## src/rtl/if_stage.sv

```systemverilog
// Instruction-fetch stage: owns the PC, issues fetch requests to instruction
// memory and registers the fetched word into the IF/ID pipeline register.
// A resolved taken branch from decode redirects the PC and squashes IF/ID.
module if_stage #(
    parameter logic [63:0] RESET_PC = 64'h0,
    parameter logic [31:0] BUBBLE   = 32'h0000_0000
) (
    input  logic        clk,
    input  logic        reset,
    output logic [63:0] imem_addr,
    output logic        imem_req,
    input  logic        imem_ready,
    input  logic [31:0] imem_data,
    input  logic        stall,
    input  logic        br_taken,
    input  logic        uncond_br,
    input  logic [63:0] br_pc,
    input  logic [31:0] br_instr,
    output logic [31:0] if_id_instr,
    output logic [63:0] if_id_pc,
    output logic        if_id_valid
);

    typedef enum logic [0:0] {
        ST_BOOT  = 1'b0,
        ST_FETCH = 1'b1
    } state_t;

    state_t      state_r;
    logic [63:0] pc_r;
    logic        req_r;
    logic [31:0] if_id_instr_r;
    logic [63:0] if_id_pc_r;
    logic        if_id_valid_r;

    logic [63:0] br_target_s;
    logic [63:0] pc_inc_s;
    logic        unused_s;

    // Branch target: B format carries a 26-bit word offset, CB/B.cond a
    // 19-bit word offset in bits 23:5; both are sign-extended and scaled by 4.
    function automatic logic [63:0] branch_target(
        input logic [63:0] base,
        input logic [31:0] instr,
        input logic        uncond
    );
        logic [63:0] offset;
        if (uncond) begin
            offset = {{36{instr[25]}}, instr[25:0], 2'b00};
        end else begin
            offset = {{43{instr[23]}}, instr[23:5], 2'b00};
        end
        return base + offset;
    endfunction

    // Next-PC candidates: redirect target and sequential successor.
    always_comb begin
        br_target_s = branch_target(br_pc, br_instr, uncond_br);
        pc_inc_s    = pc_r + 64'd4;
    end

    // The opcode bits of the branch word play no part in target formation.
    assign unused_s = ^br_instr[31:26];

    // Fetch address follows the PC directly so memory sees it this cycle.
    assign imem_addr   = pc_r;
    assign imem_req    = req_r;
    assign if_id_instr = if_id_instr_r;
    assign if_id_pc    = if_id_pc_r;
    assign if_id_valid = if_id_valid_r;

    // Fetch FSM: PC and IF/ID update with redirect > stall > capture > wait.
    always_ff @(posedge clk or negedge reset) begin
        if (!reset) begin
            state_r       <= ST_BOOT;
            req_r         <= 1'b0;
            pc_r          <= RESET_PC;
            if_id_instr_r <= BUBBLE;
            if_id_pc_r    <= 64'd0;
            if_id_valid_r <= 1'b0;
        end else begin
            case (state_r)
                ST_BOOT: begin
                    // One idle cycle out of reset; all pipeline inputs ignored.
                    state_r       <= ST_FETCH;
                    req_r         <= 1'b1;
                    pc_r          <= RESET_PC;
                    if_id_instr_r <= BUBBLE;
                    if_id_pc_r    <= 64'd0;
                    if_id_valid_r <= 1'b0;
                end
                ST_FETCH: begin
                    state_r <= ST_FETCH;
                    req_r   <= 1'b1;
                    if (br_taken) begin
                        // Wrong-path word in flight is dropped; one bubble follows.
                        pc_r          <= br_target_s;
                        if_id_instr_r <= BUBBLE;
                        if_id_pc_r    <= 64'd0;
                        if_id_valid_r <= 1'b0;
                    end else if (stall) begin
                        // Freeze; the same word is fetched again once released.
                        pc_r          <= pc_r;
                        if_id_instr_r <= if_id_instr_r;
                        if_id_pc_r    <= if_id_pc_r;
                        if_id_valid_r <= if_id_valid_r;
                    end else if (imem_ready) begin
                        pc_r          <= pc_inc_s;
                        if_id_instr_r <= imem_data;
                        if_id_pc_r    <= pc_r;
                        if_id_valid_r <= 1'b1;
                    end else begin
                        // Memory not ready: keep asking for the same address.
                        pc_r          <= pc_r;
                        if_id_instr_r <= BUBBLE;
                        if_id_pc_r    <= 64'd0;
                        if_id_valid_r <= 1'b0;
                    end
                end
                default: begin
                    state_r       <= ST_BOOT;
                    req_r         <= 1'b0;
                    pc_r          <= RESET_PC;
                    if_id_instr_r <= BUBBLE;
                    if_id_pc_r    <= 64'd0;
                    if_id_valid_r <= 1'b0;
                end
            endcase
        end
    end

endmodule
```

## config.mk

```make
export PLATFORM = asap7
export DESIGN_NAME = if_stage
export DESIGN_NICKNAME = d
export VERILOG_FILES = /design/src/rtl/if_stage.sv
export SDC_FILE = /design/constraint.sdc
export NUM_CORES = 1
export LEC_CHECK = 0
export ABC_AREA = 1
export BUFFER_PORTS_ARGS = -buffer_cell BUFx2_ASAP7_75t_R
export CORE_ASPECT_RATIO = 0.5
export CORE_MARGIN = 1.5
export CORE_UTILIZATION = 45
export CORNER = TC
export DETAILED_ROUTE_END_ITERATION = 16
export HOLD_SLACK_MARGIN = 8.0
export PLACE_DENSITY_LB_ADDON = 0.2
export SYNTH_ARGS = -nofsm -noshare
export SYNTH_HDL_FRONTEND = slang
export SYNTH_SLANG_ARGS = --single-unit
```

## constraint.sdc

```tcl
# times in ps, capacitances in fF
create_clock -name clk -period 750 [get_ports clk]
set_input_delay 112.5 -clock clk [delete_from_list [all_inputs] [get_ports clk]]
set_output_delay 112.5 -clock clk [all_outputs]
set_load 2 [all_outputs]
```

==> results of run 1 <==
[flip-flops by register name (all words and copies together) (netlist names)]
name	count
imem_addr	64
if_id_pc	64
if_id_valid	1
if_id_instr	32
imem_req	1
[metrics by stage]
stage / hold WS (ps) / area, um2 / cells
2_1_floorplan: 61.4 / 251 / 2306
3_3_place_gp: 64.0 / 272 / 2684
3_5_place_dp: 63.7 / 272 / 2684
4_1_cts: 51.2 / 281 / 2716
5_1_grt: 48.8 / 281 / 2716
6_report: 50.3 / 281 / 2716
[how the worst max path moves through the flow]
stage,from,end,slack [ps],cells after the start
after CTS,uncond_br,imem_addr[31]$_DFFE_PN0P_,208,14
after global routing,uncond_br,imem_addr[31]$_DFFE_PN0P_,186,14
after global placement,uncond_br,imem_addr[31]$_DFFE_PN0P_,140,14
after detailed placement,uncond_br,imem_addr[31]$_DFFE_PN0P_,139,14
final,uncond_br,imem_addr[31]$_DFFE_PN0P_,210,14
after floorplan,uncond_br,imem_addr[40]$_DFFE_PN0P_,256,16
[where the power goes]
group          leakage, uW  total [uW]  internal (uW)  switching [uW]
logic                0.158         388            135             252
clock network       0.0113         311            169             142
registers           0.0239         189            176            13.5
[per-layer routing]
| metal | track usage | vias up | routed length, um |
|---|---|---|---|
| M1 | - | 7629 | - |
| M6 | 0 | 0 | 0 |
| M4 | 0.0311 | 239 | 895 |
| M2 | 0.301 | 11300 | 2730 |
| M3 | 0.199 | 1452 | 2880 |
| M5 | 0.0244 | 2 | 249 |
| M7 | 0 | - | 0 |
[final cells by class]
cell class                      count  area, um2  share of cell area
Clock buffer                       17       5.31              0.0189
Tap cell                          151       4.40              0.0157
Timing Repair Buffer              301       22.4              0.0798
Tie cell                          163       7.13              0.0254
Multi-Input combinational cell   1455        157               0.559
Inverter                          452       19.9              0.0710
Sequential cell                   162       61.4               0.219
Clock inverter                     15       3.15              0.0112
[cells in the mapped netlist]
| cell | number |
|---|---|
| DFFASRHQNx1 | 162 |
| INVx4 | 1 |
| AO21x1 | 73 |
| OA21x2 | 32 |
| AND4x1 | 9 |
| NAND2x1 | 271 |
| FAx1 | 1 |
| OAI22x1 | 11 |
| NOR2x1 | 225 |
| INVx2 | 5 |
| AND2x2 | 55 |
| XOR2x1 | 2 |
| NAND3x1 | 37 |
| AND3x1 | 35 |
| OR4x1 | 12 |
| BUFx5 | 1 |
| NOR3x1 | 7 |
| AO31x2 | 3 |
| AOI21x1 | 213 |
| XNOR2x2 | 11 |
| INVx1 | 446 |
| AO22x1 | 7 |
| OA211x2 | 1 |
| BUFx4f | 2 |
| TIEHIx1 | 1 |
| XOR2x2 | 80 |
| AOI211x1 | 2 |
| BUFx3 | 9 |
| BUFx6f | 4 |
| AOI22x1 | 6 |
| NOR2x2 | 8 |
| BUFx4 | 1 |
| BUFx2 | 57 |
| OAI21x1 | 202 |
| OR3x1 | 10 |
| NAND2x2 | 13 |
| OR2x2 | 11 |
| AND5x1 | 11 |
| AO32x1 | 107 |
[worst max-delay path, stage by stage]
cell	delay [ps]
BUFx2	25
BUFx6f	50
NOR2x2	67
NOR2x1	97
AO21x1	42
INVx1	16
AOI21x1	23
OAI21x1	24
INVx1	17
OAI21x1	13
NOR2x1	21
XOR2x1	31
AOI22x1	14
OAI21x1	18
[cell families (layout without fill, tap and decap cells)]
group,after synthesis,count (layout),share of synthesized area
AO/OA/AOI/OAI,657,657,0.308
XOR/XNOR,93,93,0.0612
adder cells (fa/ha/maj),1,1,0.000836
buffers and inverters,526,785,0.106
flip-flops,162,162,0.251
other,1,163,0.000179
AND/OR/NAND/NOR,704,704,0.273
==> impl_metrics.py, run 1 <==
metrics = {
    "global_route": {
        "gr-total-overflow": 0,
        "grt_first_pass_wirelength_mm": 10.1,
        "gr-usage-all-layers": 0.113,
        "grt_pass1_vias": 17600,
        "grt_max_degree": 107,
    },
    "sta": {
        "slew_viol_final": 0,
        "fin_crit_sh": 0.719,
        "setup_tns_ps": 0,
        "setup_violations": 0,
        "layout_min_cycle_time_ps": 540,
        "tightest_slew_ps": 265,
        "relSlewSlack": 0.173,
        "finalHoldViolCount": 0,
        "rsz0062_at_grt": "no",
        "clock_skew_ps": 7.42,
        "fmax_ghz": 1.85,
        "setup_slack_ps": 210,
    },
    "clock_network": {
        "cts_post_setup_buffers_inserted": 0,
        "clkTransAtPathRegs_ps": 21,
        "clock_path_buffers": 2,
        "cts_hold_buf": 0,
        "cts-htree-levels": 4,
        "cts_resized": 0,
        "cts_buffers": 17,
        "tritoncts": "built",
        "insertion_delay_ps": 81,
        "cts.sinks": 162,
        "cts-root-buf": "BUFx8",
    },
    "drt": {
        "totalWireLength_mm": 6.76,
        "drtIter0Drc": 472,
        "first_pass_iters": 4,
        "routedWlPerCell_um": 2.49,
        "ant_nets": 0,
        "via_per_inst": 7.60,
        "vias": 20600,
        "drcViolationCount": 0,
    },
    "hold_path": {
        "min_path_type": "input port to register",
        "min_path_cells": 2,
        "holdPathEnd": "if_id_instr[13]$_DFFE_PN0P_",
        "hp-start": "imem_data[13]",
    },
    "setup_path": {
        "required_ps": 796,
        "r2r_cells": 7,
        "endpoint_kind": "register",
        "regToRegSetupSlack_ps": 253,
        "worst_setup_path_start_kind": "input port",
        "arrival_ps": 586,
        "worstSetupPathType": "input port to register",
        "r2r_start": "imem_req$_DFF_PN0_",
        "path_max_fanout": 61,
        "worstReg2RegEnd": "imem_addr[52]$_DFFE_PN0P_",
    },
    "yosys": {
        "netlist_area_um2": 244,
        "synth_area_leaders": "DFFASRHQNx1 25%, AOI21x1 10%, NAND2x1 9.7%",
        "ys_types": 39,
        "syn_avg_cell_area_um2": 0.114,
        "syn_inst": 2144,
        "yosysSeqAreaShare": 0.251,
        "yosysTopAreaCellShare": 0.251,
        "yosysTopAreaCell": "DFFASRHQNx1",
        "synth-seq-cells": 162,
        "yosys_warnings": 1,
    },
    "place": {
        "place.gp.congestion": 0.620,
        "place_hpwl_mm": 5.58,
        "place_ws_ps": 139,
        "numPortBuffers": 289,
    },
    "floorplanning": {
        "chipWidth_um": 35.9,
        "row_count": 60,
        "fp.coreArea_um2": 533,
        "start_util": 0.458,
        "fp.dieArea_um2": 700,
        "fp.dieH_um": 19.5,
        "num_io_pins": 296,
    },
    "layout": {
        "nNetsFinal": 2687,
        "fin_util": 0.527,
        "antenna_cells": 0,
        "layout_common_cells": "444 x INVx1, 288 x BUFx2, 271 x NAND2x1",
        "drive_gt1_frac": 0.216,
        "layout_commonest_cell": "INVx1",
        "fillers": 3130,
        "area_growth_pct": 14.9,
    },
    "outcome": {
        "status": "complete, no violations",
    },
    "flow_run": {
        "drv_cap": 0,
    },
    "power": {
        "p_per_area_nw_per_um2": 3160,
        "p_leak_uw": 0.193,
        "total_power_uw": 888,
        "ir_drop_uv": 2130,
    },
}
No activity file was read; power rests on OpenSTA's default activity.
==> run 2, diff against run 1 <==
--- a/config.mk
+++ b/config.mk
@@ -5,7 +5,7 @@
 export SDC_FILE = /design/constraint.sdc
 export NUM_CORES = 1
 export LEC_CHECK = 0
-export ABC_AREA = 1
+export ABC_AREA = 0
 export BUFFER_PORTS_ARGS = -buffer_cell BUFx2_ASAP7_75t_R
 export CORE_ASPECT_RATIO = 0.5
 export CORE_MARGIN = 1.5
==> constraint.sdc (replaced) <==
# times in ps, capacitances in fF
create_clock -name clk -period 477 [get_ports clk]
set_input_delay 71.55 -clock clk [delete_from_list [all_inputs] [get_ports clk]]
set_output_delay 71.55 -clock clk [all_outputs]
set_load 2 [all_outputs]
==> run 2 against run 1 <==
The run now ends with negative setup slack unresolved. Final cell count shrank 15%. Sequential share of layout area is 2.6 points higher. Wire length down 14%. Global-route usage grew 0.21 points. Design area down 10%. Synthesized cell count is 27% lower. Via count down 12%. Clock skew grew 8.3 ps. Critical path type is now register to register. Critical endpoint is now imem_addr[59]$_DFFE_PN0P_.
==> impl_metrics.py, run 2 <==
metrics = {
    "layout": {
        "fillers": 2528,
        "area_growth_pct": 26.7,
        "multi_input_area_um2": 119,
        "stdcell_area_um2": 251,
        "layout_common_cells": "290 x BUFx2, 214 x INVx1, 206 x BUFx3",
        "layout_commonest_cell": "BUFx2",
        "antenna_cells": 0,
        "nNetsFinal": 2285,
        "drive_gt1_frac": 0.436,
        "fin_util": 0.581,
        "regArea_um2": 61.4,
    },
    "yosys": {
        "synth_xor_xnor_area_share": 0.112,
        "yosysTopAreaCellShare": 0.310,
        "yosysTopAreaCell": "DFFASRHQNx1",
        "synth.most_common_cell": "INVx1",
        "synth-seq-cells": 162,
        "async_flop_share": 1.00,
        "synth_area_leaders": "DFFASRHQNx1 31%, AO32x1 9.1%, XNOR2x2 8.3%",
        "synth_common_cells": "214 x INVx1, 162 x DFFASRHQNx1, 160 x AO21x1",
        "yosysSeqAreaShare": 0.310,
        "syn_inst": 1566,
        "synth-simple-area-share": 0.199,
        "synth_comb_area_leader": "compound AO/OA/AOI/OAI gates",
        "yosys_warnings": 1,
        "syn_avg_cell_area_um2": 0.127,
        "ys_types": 43,
        "netlist_area_um2": 198,
        "ys.flop_type": "DFFASRHQNx1",
        "synth_compound_area_frac": 0.280,
        "synthAdderAreaFrac": 0.0110,
    },
    "drt": {
        "first_pass_iters": 4,
        "wl_m4_um": 761,
        "totalWireLength_mm": 5.79,
        "routedWlPerCell_um": 2.52,
        "wl_m2_mm": 2.09,
        "ant_nets": 0,
        "drcViolationCount": 0,
        "drtIter0Drc": 531,
        "wl_m3_mm": 2.64,
        "vias": 18100,
        "via_per_inst": 7.87,
    },
    "setup_path": {
        "endpoint_kind": "register",
        "required_ps": 544,
        "path_max_fanout": 3,
        "worstSetupPathType": "register to register",
        "arrival_ps": 584,
        "worst_setup_path_start_kind": "register",
    },
    "power": {
        "p_leak_uw": 0.200,
        "p_per_area_nw_per_um2": 5180,
        "ir_drop_uv": 3140,
    },
    "sta": {
        "fin_crit_sh": 1.08,
        "setup_tns_ps": -270,
        "clock_skew_ps": 15.8,
        "finalHoldViolCount": 0,
        "fmax_ghz": 1.93,
        "slew_viol_final": 0,
        "setup_violations": 15,
        "rsz0062_at_grt": "yes",
        "layout_min_cycle_time_ps": 517,
        "relSlewSlack": 0.378,
        "setup_slack_ps": -39.9,
        "tightest_slew_ps": 199,
    },
    "clock_network": {
        "clkTransAtPathRegs_ps": 15,
        "cts-htree-levels": 4,
        "insertion_delay_ps": 86,
        "tritoncts": "built",
        "cts-root-buf": "BUFx8",
        "clock_path_buffers": 2,
        "cts.sinks": 162,
        "cts_buffers": 17,
    },
    "floorplanning": {
        "fp.coreArea_um2": 432,
        "fp.dieArea_um2": 583,
        "chipWidth_um": 32.7,
        "start_util": 0.459,
        "fp.dieH_um": 17.8,
        "num_io_pins": 296,
        "row_count": 54,
    },
    "global_route": {
        "gr-total-overflow": 0,
        "grt_max_degree": 98,
        "grt_first_pass_wirelength_mm": 8.70,
        "grt_pass1_vias": 15900,
        "gr-usage-all-layers": 0.115,
    },
    "hold_path": {
        "min_path_type": "input port to async pin",
    },
    "place": {
        "place.gp.congestion": 0.609,
        "place_hpwl_mm": 4.58,
        "numPortBuffers": 289,
        "placed_cell_area_um2": 242,
    },
    "outcome": {
        "violations": "negative setup slack",
        "status": "finished with violations",
    },
    "flow_run": {
        "drv_cap": 0,
    },
}
-- run 2: cell types whose count changed after synthesis, moves of 32 or more --
cell	before	now
AND2x2	55	106
AO21x1	73	160
AO32x1	107	154
AOI21x1	213	19
BUFx2	57	107
INVx1	446	214
NAND2x1	271	67
NAND3x1	37	1
NOR2x1	225	26
OA211x2	1	33
OAI21x1	202	23
OR3x1	10	55
XNOR2x2	11	103
XOR2x2	80	35
-- run 2: cells by family after synthesis --
kind of cell,count (synthesis)
xor+xnor,138
fa+ha+maj,16
compound gates,496
flops,162
other cells,1
buf+inv,323
simple gates,430
-- run 2: stage by stage --
step,std cells,hold WS (ps),setup slack [ps],total power [uW]
6_report,2299,3.17,-39.9,1300
5_1_grt,2299,8.00,-49.2,1340
4_1_cts,2294,9.17,-44.0,1300
3_5_place_dp,2260,71.6,-48.2,828
3_3_place_gp,2260,71.1,-47.4,825
2_1_floorplan,1728,50.4,-121,654
-- run 2: layout make-up --
class / instances / share of cell area
Multi-Input combinational cell: 1080 / 0.475
Sequential cell: 162 / 0.244
Timing Repair Buffer: 512 / 0.165
Inverter: 214 / 0.0373
Tie cell: 163 / 0.0284
Clock buffer: 18 / 0.0219
Tap cell: 136 / 0.0158
Clock inverter: 14 / 0.0122
-- run 2: where the power goes --
| part | internal (uW) | leakage, uW | switching, uW | total (uW) |
|---|---|---|---|---|
| logic | 263 | 0.166 | 258 | 521 |
| clock network | 267 | 0.0108 | 208 | 475 |
| registers | 281 | 0.0239 | 25.4 | 306 |
| total | 811 | 0.200 | 491 | 1300 |
-- run 2: what timing repair did --
item / in CTS / in global routing
hold endpoints to repair: 0 / 2
pin swaps: 11 / 4
setup buffers: 3 / 3
setup endpoints to repair: 15 / 15
resized for setup: 0 / 2
hold buffers: 0 / 2
gates cloned: 0 / 0
-- run 2: path summary, 6_finish.rpt --
kind	start	end	slack [ps]	depth (start not counted)
worst max-delay path	imem_addr[20]$_DFFE_PN0P_	imem_addr[59]$_DFFE_PN0P_	-40	11
min in group clk	imem_data[25]	if_id_instr[25]$_DFFE_PN0P_	11	2
worst max register to register	imem_addr[20]$_DFFE_PN0P_	imem_addr[59]$_DFFE_PN0P_	-40	11
max in group asynchronous	reset	if_id_pc[1]$_DFFE_PN0P_	312	2
worst min-delay path	reset	if_id_pc[41]$_DFFE_PN0P_	3	1
worst min register to register	imem_addr[0]$_DFFE_PN0P_	if_id_pc[0]$_DFFE_PN0P_	70	2
-- run 2: critical path, stage by stage, from the launching register on --
cell         delay [ps]
DFFASRHQNx1          61
OR4x1                49
OR5x1                45
OR3x2                39
OR3x2                36
OR5x1                51
OR4x1                43
OR2x6                29
OR3x1                32
OR5x1                49
OA211x2              34
AO21x2               27
-- run 2: layer usage --
metal / share of wire / GRT usage / vias to the layer above
M7: 0 / 0 / -
M3: 0.46 / 0.219 / 1364
M5: 0.049 / 0.0348 / 4
M1: - / - / 6634
M2: 0.36 / 0.274 / 9824
M4: 0.13 / 0.0376 / 277
M6: 0 / 0 / 0
